==> src/rtl/coffee_pkg.sv <==
// Shared types and helpers for the coffee vending controller.
package coffee_pkg;

    localparam int unsigned CREDIT_W = 5;
    localparam int unsigned COIN_W   = 4;
    localparam int unsigned TMO_W    = 10;

    typedef enum logic [2:0] {
        IDLE    = 3'd0,
        CHECK   = 3'd1,
        PAY     = 3'd2,
        WATER   = 3'd3,
        POWDER  = 3'd4,
        MILK    = 3'd5,
        DONE_ST = 3'd6,
        ERROR   = 3'd7
    } state_e;

    typedef enum logic [1:0] {
        DRINK_ESPRESSO   = 2'd0,
        DRINK_LATTE      = 2'd1,
        DRINK_CAPPUCCINO = 2'd2,
        DRINK_PREMIUM    = 2'd3
    } drink_e;

    typedef enum logic [2:0] {
        ERR_NONE = 3'd0,
        ERR_SR   = 3'd1,
        ERR_SP   = 3'd2,
        ERR_SN   = 3'd3,
        ERR_DI   = 3'd4
    } err_e;

    // Registered output bundle of the controller.
    typedef struct packed {
        logic [3:0]          sel_oh;
        logic                e_sr;
        logic                e_sp;
        logic                e_sn;
        logic                e_di;
        logic                busy;
        logic                valve_w;
        logic                valve_p;
        logic                valve_k;
        logic [CREDIT_W-1:0] change;
        logic                done;
    } coffee_out_t;

    // Price table indexed by drink code.
    function automatic logic [CREDIT_W-1:0] price_of(input drink_e d);
        logic [CREDIT_W-1:0] p;
        case (d)
            DRINK_ESPRESSO:   p = 5'd1;
            DRINK_LATTE:      p = 5'd2;
            DRINK_CAPPUCCINO: p = 5'd5;
            default:          p = 5'd10;
        endcase
        return p;
    endfunction

    // Only milk drinks use the milk valve and care about the milk sensor.
    function automatic logic needs_milk(input drink_e d);
        return (d == DRINK_LATTE) || (d == DRINK_CAPPUCCINO);
    endfunction

    // Credit accumulation saturating at the top of the credit range.
    function automatic logic [CREDIT_W-1:0] sat_add(input logic [CREDIT_W-1:0] c,
                                                    input logic [COIN_W-1:0]   v);
        logic [CREDIT_W:0] s;
        s = (CREDIT_W+1)'(c) + (CREDIT_W+1)'(v);
        return s[CREDIT_W] ? {CREDIT_W{1'b1}} : s[CREDIT_W-1:0];
    endfunction

    function automatic int unsigned max3(input int unsigned a,
                                         input int unsigned b,
                                         input int unsigned c);
        int unsigned m;
        m = (a > b) ? a : b;
        return (m > c) ? m : c;
    endfunction

endpackage

==> src/rtl/phase_timer.sv <==
// Loadable down-counter with registered zero flag; times every dispense phase.
module phase_timer #(
    parameter int unsigned CNT_W = 8
) (
    input  logic             clk,
    input  logic             rst_n,
    input  logic             load_i,
    input  logic [CNT_W-1:0] load_val_i,
    output logic             zero_o
);

    logic [CNT_W-1:0] cnt_q;
    logic [CNT_W-1:0] cnt_d;
    logic             zero_q;

    // Load takes priority; otherwise count down and park at zero.
    always_comb begin
        cnt_d = cnt_q;
        if (load_i) begin
            cnt_d = load_val_i;
        end else if (cnt_q != '0) begin
            cnt_d = cnt_q - CNT_W'(1);
        end
    end

    // Counter and zero flag registers.
    always_ff @(posedge clk or negedge rst_n) begin
        if (!rst_n) begin
            cnt_q  <= '0;
            zero_q <= 1'b1;
        end else begin
            cnt_q  <= cnt_d;
            zero_q <= (cnt_d == '0);
        end
    end

    assign zero_o = zero_q;

endmodule

==> src/rtl/coffee_controller.sv <==
// Coffee vending controller: order, payment, timed valve sequence, errors.
// Optional macro COIN_TIMEOUT_EN: abort payment after 1024 idle cycles in PAY.
module coffee_controller
    import coffee_pkg::*;
#(
    parameter int unsigned W_CYCLES = 50,
    parameter int unsigned P_CYCLES = 20,
    parameter int unsigned K_CYCLES = 30
) (
    input  logic       clk,
    input  logic       rst_n,
    input  logic [1:0] sel_i,
    input  logic       start_i,
    input  logic       coin_i,
    input  logic [3:0] coin_val_i,
    input  logic       vl_i,
    input  logic       sr_i,
    input  logic       sp_i,
    input  logic       sn_i,
    input  logic       ack_i,
    output logic       s0_o,
    output logic       s1_o,
    output logic       s2_o,
    output logic       s3_o,
    output logic       e_sr_o,
    output logic       e_sp_o,
    output logic       e_sn_o,
    output logic       e_di_o,
    output logic       m_o,
    output logic       valve_w_o,
    output logic       valve_p_o,
    output logic       valve_k_o,
    output logic [4:0] change_o,
    output logic       done_o
);

    localparam int unsigned MAX_CYC = max3(W_CYCLES, P_CYCLES, K_CYCLES);
    localparam int unsigned TW      = $clog2(MAX_CYC + 1);

    state_e               state_q, state_d;
    drink_e               drink_q, drink_d;
    err_e                 err_q,   err_d;
    logic [CREDIT_W-1:0]  credit_q, credit_d;
    coffee_out_t          out_q,   out_d;

    logic                 tmr_load;
    logic [TW-1:0]        tmr_val;
    logic                 tmr_zero;

`ifdef COIN_TIMEOUT_EN
    logic [TMO_W-1:0]     tmo_q, tmo_d;
`endif

    phase_timer #(
        .CNT_W (TW)
    ) u_phase_timer (
        .clk        (clk),
        .rst_n      (rst_n),
        .load_i     (tmr_load),
        .load_val_i (tmr_val),
        .zero_o     (tmr_zero)
    );

    // State and order-context registers.
    always_ff @(posedge clk or negedge rst_n) begin
        if (!rst_n) begin
            state_q  <= IDLE;
            drink_q  <= DRINK_ESPRESSO;
            err_q    <= ERR_NONE;
            credit_q <= '0;
        end else begin
            state_q  <= state_d;
            drink_q  <= drink_d;
            err_q    <= err_d;
            credit_q <= credit_d;
        end
    end

`ifdef COIN_TIMEOUT_EN
    // Cycles spent in PAY since the last coin.
    always_ff @(posedge clk or negedge rst_n) begin
        if (!rst_n) begin
            tmo_q <= '0;
        end else begin
            tmo_q <= tmo_d;
        end
    end
`endif

    // Next-state logic; phase timer is loaded on entry to each dispense phase.
    always_comb begin
        state_d  = state_q;
        drink_d  = drink_q;
        err_d    = err_q;
        credit_d = credit_q;
        tmr_load = 1'b0;
        tmr_val  = '0;
`ifdef COIN_TIMEOUT_EN
        tmo_d    = '0;
`endif
        case (state_q)
            IDLE: begin
                if (start_i) begin
                    drink_d  = drink_e'(sel_i);
                    credit_d = '0;
                    err_d    = ERR_NONE;
                    state_d  = CHECK;
                end
            end
            CHECK: begin
                if (!sr_i) begin
                    err_d   = ERR_SR;
                    state_d = ERROR;
                end else if (!sp_i) begin
                    err_d   = ERR_SP;
                    state_d = ERROR;
                end else if (!sn_i && needs_milk(drink_q)) begin
                    err_d   = ERR_SN;
                    state_d = ERROR;
                end else begin
                    state_d = PAY;
                end
            end
            PAY: begin
                if (coin_i) begin
                    if (!vl_i) begin
                        err_d   = ERR_DI;
                        state_d = ERROR;
                    end else begin
                        credit_d = sat_add(credit_q, coin_val_i);
                        if (credit_d >= price_of(drink_q)) begin
                            state_d  = WATER;
                            tmr_load = 1'b1;
                            tmr_val  = TW'(W_CYCLES - 1);
                        end
                    end
                end
`ifdef COIN_TIMEOUT_EN
                else if (tmo_q == {TMO_W{1'b1}}) begin
                    err_d   = ERR_DI;
                    state_d = ERROR;
                end else begin
                    tmo_d = tmo_q + TMO_W'(1);
                end
`endif
            end
            WATER: begin
                if (!sr_i) begin
                    err_d   = ERR_SR;
                    state_d = ERROR;
                end else if (tmr_zero) begin
                    state_d  = POWDER;
                    tmr_load = 1'b1;
                    tmr_val  = TW'(P_CYCLES - 1);
                end
            end
            POWDER: begin
                if (!sp_i) begin
                    err_d   = ERR_SP;
                    state_d = ERROR;
                end else if (tmr_zero) begin
                    if (needs_milk(drink_q)) begin
                        state_d  = MILK;
                        tmr_load = 1'b1;
                        tmr_val  = TW'(K_CYCLES - 1);
                    end else begin
                        state_d = DONE_ST;
                    end
                end
            end
            MILK: begin
                if (!sn_i) begin
                    err_d   = ERR_SN;
                    state_d = ERROR;
                end else if (tmr_zero) begin
                    state_d = DONE_ST;
                end
            end
            DONE_ST: begin
                state_d = IDLE;
            end
            ERROR: begin
                if (ack_i) begin
                    credit_d = '0;
                    err_d    = ERR_NONE;
                    state_d  = IDLE;
                end
            end
            default: begin
                state_d = IDLE;
            end
        endcase
    end

    // Output decode from the upcoming state so outputs track the state register.
    always_comb begin
        out_d         = '0;
        out_d.busy    = (state_d != IDLE);
        if (state_d != IDLE) begin
            out_d.sel_oh = 4'b0001 << drink_d;
        end
        out_d.valve_w = (state_d == WATER);
        out_d.valve_p = (state_d == POWDER);
        out_d.valve_k = (state_d == MILK);
        if (state_d == ERROR) begin
            out_d.e_sr = (err_d == ERR_SR);
            out_d.e_sp = (err_d == ERR_SP);
            out_d.e_sn = (err_d == ERR_SN);
            out_d.e_di = (err_d == ERR_DI);
        end
        if (state_d == DONE_ST) begin
            out_d.done   = 1'b1;
            out_d.change = credit_d - price_of(drink_d);
        end
    end

    // Output register; async reset drops valves at once.
    always_ff @(posedge clk or negedge rst_n) begin
        if (!rst_n) begin
            out_q <= '0;
        end else begin
            out_q <= out_d;
        end
    end

    assign s0_o      = out_q.sel_oh[0];
    assign s1_o      = out_q.sel_oh[1];
    assign s2_o      = out_q.sel_oh[2];
    assign s3_o      = out_q.sel_oh[3];
    assign e_sr_o    = out_q.e_sr;
    assign e_sp_o    = out_q.e_sp;
    assign e_sn_o    = out_q.e_sn;
    assign e_di_o    = out_q.e_di;
    assign m_o       = out_q.busy;
    assign valve_w_o = out_q.valve_w;
    assign valve_p_o = out_q.valve_p;
    assign valve_k_o = out_q.valve_k;
    assign change_o  = out_q.change;
    assign done_o    = out_q.done;

endmodule

==> config.mk <==
export PLATFORM = ihp-sg13g2
export DESIGN_NAME = coffee_controller
export DESIGN_NICKNAME = d
export VERILOG_FILES = /design/src/rtl/coffee_pkg.sv /design/src/rtl/phase_timer.sv /design/src/rtl/coffee_controller.sv
export SDC_FILE = /design/constraint.sdc
export NUM_CORES = 1
export LEC_CHECK = 0
export BUFFER_PORTS_ARGS = -buffer_cell sg13g2_buf_2
export CORE_MARGIN = 35
export CORE_UTILIZATION = 59
export DETAILED_ROUTE_END_ITERATION = 6
export HOLD_SLACK_MARGIN = 0.06
export MAX_ROUTING_LAYER = Metal4
export PLACE_DENSITY = 0.82
export SYNTH_ARGS = -nofsm -noshare
export SYNTH_HDL_FRONTEND = slang
export SYNTH_SLANG_ARGS = --single-unit
==> constraint.sdc <==
create_clock -name clk -period 1.9 [get_ports clk]
set_input_delay 0.19 -clock clk [delete_from_list [all_inputs] [get_ports clk]]
set_output_delay 0.19 -clock clk [all_outputs]
set_load 0.02 [all_outputs]
==> results of run 1 <==
-- power by group through the flow --
| stage | clock [W] | sequential [W] | combinational (W) |
|---|---|---|---|
| 6_report | 0.000348 | 0.00163 | 0.00161 |
| 5_1_grt | 0.000383 | 0.00165 | 0.00176 |
| 3_5_place_dp | 0 | 0.00163 | 0.00155 |
| 2_1_floorplan | 0 | 0.00162 | 0.00118 |
| 3_3_place_gp | 0 | 0.00163 | 0.00154 |
| 4_1_cts | 0.000358 | 0.00162 | 0.00156 |
-- logic make-up (layout without fill, tap and decap cells) --
logic type      Yosys count  in the layout
xor+xnor                 10             10
simple gates            161            161
buf+inv                  29             86
mux                       4              4
flops                    38             38
compound gates           69             69
-- cell type report --
class / count / area, um2 / share of cell area [%]
clock inverter: 2 / 10.9 / 0.219
multi-input combinational: 244 / 2410 / 48.3
clock buffer: 9 / 131 / 2.62
sequential: 38 / 1860 / 37.4
inverter: 19 / 103 / 2.08
timing repair buffer: 56 / 466 / 9.37
-- final timing paths --
check                                          to
setup / recovery                        valve_w_o
hold / removal                             done_o
setup reg to reg                        valve_w_o
hold reg to reg            u_phase_timer.cnt_q[5]
max in group asynchronous                err_q[0]
min in group clk                       state_q[0]
-- registers in the layout (all words and copies together) (netlist names), 2 cells and up --
signal / cells
drink_q: 2
state_q: 3
err_q: 3
u_phase_timer.cnt_q: 6
change_o: 5
credit_q: 5
-- per-layer routing --
metal	up-vias	GRT usage (%)	share of wire (%)
Metal1	1250	-	-
Metal2	1107	10.5	44
Metal3	62	9.15	53
Metal4	0	0	3.3
Metal5	-	-	0
-- cells in the final DEF (no fill, tap or decap), types with 4 or more instances in the layout --
master     n
dfrbpq_1  38
buf_2     33
nor2_1    32
o21ai_1   29
nand2_1   26
buf_1     23
inv_1     21
nand3_1   20
a21oi_1   19
and2_1    15
nand4_1   13
a221oi_1  11
nor2b_1   11
nor3_1    11
nand2b_1   9
buf_4      9
and3_1     6
xnor2_1    6
a21o_1     5
mux2_1     4
xor2_1     4
or3_1      4
a22oi_1    4
-- timing repair --
action	CTS	global route
setup endpoints to repair	0	2
hold buffers	0	0
setup buffers	0	2
endpoints found under the hold margin	0	0
-- through the flow --
| stage | total power [W] | setup slack [ns] | utilization (%) |
|---|---|---|---|
| floorplan | 0.00280 | 0.410 | - |
| CTS | 0.00354 | 0.110 | 68.7 |
| global placement | 0.00317 | 0.213 | 66.7 |
| global route | 0.00379 | 0.0495 | 68.9 |
| detailed placement | 0.00319 | 0.121 | 66.7 |
| finish | 0.00358 | 0.179 | 68.9 |
==> reports/results.ini, run 1 <==
[setup_path]
regToRegSetupSlack_ns=0.18
cpLargestDelayFamily=compound AO/OA/AOI/OAI gates
critPathBufInv=2
critPathArrivalTime_ns=1.83
cp.depth=10
cpMaxStageDelayCell=a221oi_1
max_stage_delay_ns=0.26
setup.worst_path.end_class=register
crit_chain=buf_1, and3_1, a221oi_1, o21ai_1, and2_1, nand3b_1, a221oi_1, o21ai_1, buf_2, and3_1
crit_start=credit_q[0]
critPathKind=register to register
r2r_cells=10
rr_startpoint=credit_q[0]
worstPathMaxFanout=7
crit_required_ns=2.01
cp-start-kind=register

[timing]
slew_violations=0
fmax_mhz=581
relSlewSlack_pct=89.4
drv_fanout=0
hold_violations=0
period_needed_ns=1.72
worstMarginPinSlew_ns=0.266
setup_viol=0
setup_tns_ns=0
fin_skew_ns=0.00486
holdWs_ns=0.184
rsz0062_at_grt=no
fin_crit_sh_pct=90.6

[global_route]
antenna_found_initial=0
first_global_vias=2412
grt_pass1_wl_mm=13.9
grt-ovfl-total=0
grt_max_degree=9
grtUsageTotal_pct=6.78

[yosys]
yosys-top-cells-count=dfrbpq_1, nor2_1, o21ai_1
synth-xor-area-share_pct=3.23
ys_top_cells_by_area=dfrbpq_1, o21ai_1, nor2_1, nand2_1, nand3_1
synth_most_common_cell=dfrbpq_1
yosys.area_share.simple_pct=32.8
dominantRegCellSynth=dfrbpq_1
synth_top_area_share_pct=41.5
synth_cells=311
synth_comb_area_leader=simple AND/OR/NAND/NOR gates
yosysSeqAreaShare_pct=41.5
synth_compound_area_share_pct=16.0
yosysUniqueCellTypes=32
synth_warnings=1
syn_nets=326
ys_ff_latch=38
synth_mux_area_share_pct=1.62
synth.largest_area_cell=dfrbpq_1
avgSynthCellArea_um2=14.4
syn_area_um2=4490

[placement]
post-dp-hpwl_mm=7.21
placed_cells=355
globalplace.congestion=0.617
io_buffers=32
placed_area_um2=4820

[power]
clkPwrFrac_pct=9.7
power_density_nw_per_um2=719
pwr-share-comb_pct=44.9
p_seq_share_pct=45.4
intPower_w=0.00229
leakage_nw=160
p_sw_share_pct=36.1
irDropWorstVdd_v=0.00361
switchingPower_w=0.00129

[finish]
diodes=0
drive_gt1_share_pct=12.5
area_growth_pct=10.9
fin_nets=383
final_area_um2=4980
fin_cells=368
fillCellCount=385

[die]
die-height_um=157
initial_core_util_pct=62.1
die_area_um2=24700
nWellTaps=0
core_um2=7220
rows=22
num_io_pins=33
die-width_um=157

[job]
drv_cap=0

[clock_network]
clockRootBuffer=buf_4
cts_inserted_buffers=9
cts_num_sinks=38
h-tree-depth=3
clock_path_buffers=2
clock_latency_ns=0.22
clkTransAtPathRegs_ns=0.04
post_cts_resize_count=0
cts_tree=built

[routing]
drt_iter0_markers=150
wl_metal3_mm=4.77
drt_wl_total_mm=8.98
ant_nets=0
wl_metal2_mm=3.91
num_vias=2419
wl_metal4_um=295
viasPerCell=6.57
drc=0
dr.pass1.iters=4
wl_per_cell_um=24.4

[min_path]
hold_path.class=input port to async pin

[status]
outcome=complete, no violations

No activity file was read; power rests on OpenSTA's default activity.
==> run 2, diff against run 1 <==
- CORE_UTILIZATION: 59 -> 45
- PLACE_DENSITY: 0.82 -> 0.65
==> run 2 against run 1 <==
Compared with the run above: final cell count shrank 0.54%; global-route usage fell by 0.66 points; non-clock buffer count is 2 lower; largest cell class unchanged; highest routed layer unchanged; largest power group unchanged.
==> reports/results.ini, run 2 (synthesized netlist as in run 1, its figures left out) <==
[clock_network]
post-cts-setup-buffer-count=0  ; unchanged
cts_num_sinks=38  ; unchanged
cts_hold_buf=0  ; unchanged
clock_latency_ns=0.22  ; about the same
h-tree-depth=3  ; unchanged
clock_path_buffers=2  ; unchanged
clkTransAtPathRegs_ns=0.04  ; about the same
cts_inserted_buffers=9  ; unchanged
cts_tree=built
clockRootBuffer=buf_4
post_cts_resize_count=0  ; unchanged

[finish]
seqCellArea_um2=1860  ; unchanged
mostFrequentLayoutCells=dfrbpq_1, nor2_1, buf_2
max_flop_register=u_phase_timer.cnt_q
diodes=0  ; unchanged
multi_input_area_um2=2410  ; unchanged
drive_gt1_share_pct=12.3  ; -0.20 points
fin_nets=381  ; -0.52%
fillCellCount=573  ; +49%
layout_commonest_cell=dfrbpq_1
area_growth_pct=10.5
largest_reg_flops=6  ; unchanged

[timing]
fin_crit_sh_pct=94.6  ; +4.0 points
slew_violations=0  ; unchanged
worstMarginPinSlew_ns=0.328  ; +0.0625 ns
relSlewSlack_pct=86.9  ; -2.5 points
setup_viol=0  ; unchanged
period_needed_ns=1.80  ; +0.0757 ns
setup_ws_ns=0.103  ; -0.0757 ns
drv_fanout=0  ; unchanged
fmax_mhz=556  ; -4.2%
hold_violations=0  ; unchanged
holdWs_ns=0.208  ; +0.0238 ns
setup_tns_ns=0  ; unchanged
rsz0062_at_grt=no
fin_skew_ns=0.00785  ; +0.00299 ns

[routing]
ant_nets=0  ; unchanged
drt_iter0_markers=107  ; -29%
num_vias=2434  ; +0.62%
dr.pass1.iters=4  ; unchanged
viasPerCell=6.65  ; +1.2%
wl_per_cell_um=25.6  ; +4.9%
wl_metal3_mm=5.24  ; +9.9%
drt_wl_total_mm=9.36  ; +4.3%
drc=0  ; unchanged
wl_metal2_mm=3.93  ; +0.31%
wl_metal4_um=198  ; -33%

[global_route]
first_global_vias=2569  ; +6.5%
antenna_found_initial=0  ; unchanged
grtUsageTotal_pct=6.12  ; -0.66 points
grt-ovfl-total=0  ; unchanged
grt_max_degree=9  ; unchanged
grt_pass1_wl_mm=14.8  ; +6.0%

[setup_path]
cpMaxStageDelayCell=a221oi_1
critPathKind=register to register
max_stage_delay_ns=0.25  ; about the same
worstPathMaxFanout=8  ; +1
crit_chain=a21o_1, a221oi_1, o21ai_1, and2_1, nand3b_1, a221oi_1, o21ai_1, and3_1
setup.worst_path.end_class=register
regToRegSetupSlack_ns=0.10  ; -0.08 ns
crit_required_ns=2.01  ; about the same
r2r_cells=8  ; -2
worst_r2r_endpoint=valve_w_o
cp-start-kind=register
critPathArrivalTime_ns=1.90  ; +0.07 ns
rr_startpoint=credit_q[0]

[placement]
post-dp-hpwl_mm=7.33  ; +1.7%
io_buffers=32  ; unchanged
pre_cts_ws_ns=0.121  ; -0.0000180 ns
globalplace.congestion=0.603  ; -2.4%

[min_path]
hold_path.class=input port to async pin

[die]
core_um2=9390  ; +30%
nWellTaps=0  ; unchanged
rows=25  ; +14%
num_io_pins=33  ; unchanged
die-width_um=170  ; +8.0%
die_area_um2=28900  ; +17%
die-height_um=170  ; +8.0%
initial_core_util_pct=47.8  ; -14 points

[power]
irDropWorstVdd_v=0.00648  ; +79%
power_density_nw_per_um2=716  ; -0.53%
leakage_nw=294  ; +83%

[status]
outcome=complete, no violations

[job]
drv_cap=0  ; unchanged

[run 2: metal layers]
layer	vias to the layer above	share of wire, %	GRT usage (%)
Metal1	1240	-	-
Metal2	1151	42	8.60
Metal3	43	56	9.00
Metal4	0	2.1	0
Metal5	-	0	-
[run 2: report_power, final]
part	internal (W)	total (W)	switching, W
clock network	0.000176	0.000350	0.000173
logic	0.000616	0.00159	0.000972
registers	0.00148	0.00161	0.000136
[run 2: critical path: cells and delay by family (launching register included)]
family / cells / cell delay, ns
AO/OA/AOI/OAI: 5 / 1.06
AND/OR/NAND/NOR: 3 / 0.39
flip-flops: 1 / 0.24
[run 2: area by class of cell]
| type | instances | area share, % |
|---|---|---|
| inverter | 19 | 2.08 |
| clock inverter | 2 | 0.219 |
| multi-input combinational | 244 | 48.5 |
| timing repair buffer | 54 | 9.07 |
| sequential | 38 | 37.5 |
| clock buffer | 9 | 2.63 |
[run 2: metrics by stage]
step,total power (W),util (%),cells,instance area (um2)
CTS,0.00355,52.9,366,4960
global route,0.00380,52.9,366,4960
floorplan,0.00280,-,311,4490
detailed placement,0.00319,51.3,355,4820
finish,0.00355,52.9,366,4960
global placement,0.00319,51.3,355,4820
[run 2: worst max-delay path by stage]
stage / slack, ns / start / cells after the start / end
detailed placement: 0.12 / coin_val_i[0] / 9 / valve_w_o
finish: 0.10 / credit_q[0] / 8 / valve_w_o
global placement: 0.18 / coin_val_i[0] / 9 / valve_w_o
floorplan: 0.41 / credit_q[0] / 9 / change_o[4]
global route: 0.007 / credit_q[0] / 8 / e_sr_o
CTS: 0.14 / credit_q[0] / 8 / valve_w_o
==> run 3, diff against run 2 <==
- CTS_BUF_LIST: unset -> sg13g2_buf_16
==> run 3 against run 2 <==
Compared with the run above: sequential power about the same; core utilization grew 3.0 points; register-to-register slack hardly changed; critical path type unchanged; largest power group unchanged; largest cell class unchanged; via count grew 0.25%.
==> reports/results.ini, run 3 (synthesized netlist as in run 1, its figures left out) <==
[finish]
fin_cells=366  ; unchanged
fillCellCount=547  ; -4.5%
fin_nets=381  ; unchanged
multi_input_area_um2=2410  ; unchanged
mostFrequentLayoutCells=dfrbpq_1, nor2_1, buf_2
seqCellArea_um2=1860  ; unchanged
layout_commonest_cell=dfrbpq_1
area_growth_pct=16.7
largest_reg_flops=6  ; unchanged
diodes=0  ; unchanged
final_area_um2=5240  ; +5.6%
max_flop_register=u_phase_timer.cnt_q
drive_gt1_share_pct=12.3  ; unchanged

[setup_path]
rr_startpoint=credit_q[0]
worst_r2r_endpoint=e_sr_o
cpLargestDelayFamily=compound AO/OA/AOI/OAI gates
regToRegSetupSlack_ns=0.12  ; about the same
crit_chain=a21o_1, a221oi_1, o21ai_1, and2_1, nand3b_1, a221oi_1, o21ai_1, and4_1
cp-start-kind=register
crit_required_ns=1.94  ; -0.07 ns
cpMaxStageDelayCell=a221oi_1
worstPathMaxFanout=8  ; unchanged
critPathKind=register to register
max_stage_delay_ns=0.25  ; about the same
critPathBufInv=0  ; unchanged
cp.depth=8  ; unchanged
r2r_cells=8  ; unchanged
crit_path_end=e_sr_o
crit_start=credit_q[0]
setup.worst_path.end_class=register
critPathArrivalTime_ns=1.83  ; -0.07 ns

[timing]
rsz0062_at_grt=no
fmax_mhz=561  ; +0.73%
setup_tns_ns=0  ; unchanged
period_needed_ns=1.78  ; -0.0131 ns
hold_violations=0  ; unchanged
fin_crit_sh_pct=93.9  ; -0.69 points
fin_skew_ns=0.00575  ; -0.00211 ns
slew_violations=0  ; unchanged
relSlewSlack_pct=86.7  ; -0.24 points
setup_viol=0  ; unchanged
holdWs_ns=0.263  ; +0.0547 ns
drv_fanout=0  ; unchanged
worstMarginPinSlew_ns=0.334  ; +0.00609 ns

[die]
core_um2=9390  ; unchanged
die-height_um=170  ; unchanged
initial_core_util_pct=47.8  ; unchanged
nWellTaps=0  ; unchanged
num_io_pins=33  ; unchanged
die-width_um=170  ; unchanged
rows=25  ; unchanged
die_area_um2=28900  ; unchanged

[placement]
placed_area_um2=4820  ; unchanged
placed_cells=355  ; unchanged
globalplace.congestion=0.603  ; unchanged
io_buffers=32  ; unchanged
post-dp-hpwl_mm=7.33  ; unchanged

[routing]
drc=0  ; unchanged
dr.pass1.iters=4  ; unchanged
wl_per_cell_um=25.6  ; +0.14%
num_vias=2440  ; +0.25%
drt_wl_total_mm=9.38  ; +0.14%
viasPerCell=6.67  ; +0.25%
wl_metal3_mm=5.26  ; +0.44%
ant_nets=0  ; unchanged
wl_metal4_um=172  ; -13%
drt_iter0_markers=100  ; -6.5%
wl_metal2_mm=3.94  ; +0.38%

[global_route]
grt_pass1_wl_mm=14.8  ; +0.24%
antenna_found_initial=0  ; unchanged
first_global_vias=2564  ; -0.19%
grt-ovfl-total=0  ; unchanged
grt_max_degree=9  ; unchanged
grtUsageTotal_pct=6.10  ; -0.023 points

[min_path]
hold_path.class=input port to async pin

[job]
drv_cap=0  ; unchanged

[power]
p_sw_share_pct=32.9  ; -3.1 points
pwr-share-comb_pct=38.4  ; -6.3 points
irDropWorstVdd_v=0.00602  ; -7.2%
intPower_w=0.00279  ; +23%
power_density_nw_per_um2=794  ; +11%
total_power_w=0.00416  ; +17%
clkPwrFrac_pct=22.7  ; +13 points
leakage_nw=287  ; -2.4%
p_seq_share_pct=38.9  ; -6.5 points
switchingPower_w=0.00137  ; +6.9%

[clock_network]
clockRootBuffer=buf_16
cts_hold_buf=0  ; unchanged
clkTransAtPathRegs_ns=0.02  ; -0.02 ns
clock_latency_ns=0.16  ; -0.06 ns
post_cts_resize_count=0  ; unchanged
clock_path_buffers=2  ; unchanged
cts_tree=built
cts_inserted_buffers=9  ; unchanged
cts_num_sinks=38  ; unchanged
h-tree-depth=3  ; unchanged
post-cts-setup-buffer-count=0  ; unchanged

[status]
outcome=complete, no violations

==> run 3: changes by cell type in the layout (fill, tap and decap cells not counted) <==
cell	previous run	this run
buf_4	9	0
buf_16	0	9
==> run 3: worst min-delay path by stage <==
stage,from,to,cells after the start
after floorplan,rst_n,change_o[0],0
after global placement,u_phase_timer.cnt_q[5],u_phase_timer.cnt_q[5],2
after detailed placement,u_phase_timer.cnt_q[5],u_phase_timer.cnt_q[5],2
after CTS,rst_n,credit_q[3],1
after global routing,rst_n,credit_q[4],1
final,rst_n,credit_q[4],1
==> run 3: per-layer routing <==
layer,track usage (%),vias to the layer above,part of all wire (%)
Metal5,-,-,0
Metal4,0,0,1.8
Metal3,8.79,35,56
Metal2,8.78,1164,42
Metal1,-,1241,-
==> run 3: cell type report <==
class / instances / area share, %
repair buffers: 54 / 8.59
inverters: 19 / 1.97
flip-flops and latches: 38 / 35.5
multi-input cells: 244 / 45.9
clock inverters: 2 / 0.208
clock buffers: 9 / 7.79
==> run 3: through the flow <==
stage	setup slack [ns]	util (%)
final	0.116	55.8
after global routing	0.0369	55.8
after CTS	0.161	55.8
after detailed placement	0.121	51.3
after global placement	0.175	51.3
after floorplan	0.410	-
==> run 3: power groups by stage <==
stage	Clock [W]	Combinational, W	Sequential [W]
2_1_floorplan	0	0.00118	0.00162
3_3_place_gp	0	0.00156	0.00162
3_5_place_dp	0	0.00157	0.00162
4_1_cts	0.000959	0.00158	0.00162
5_1_grt	0.000983	0.00178	0.00164
6_report	0.000945	0.00160	0.00162
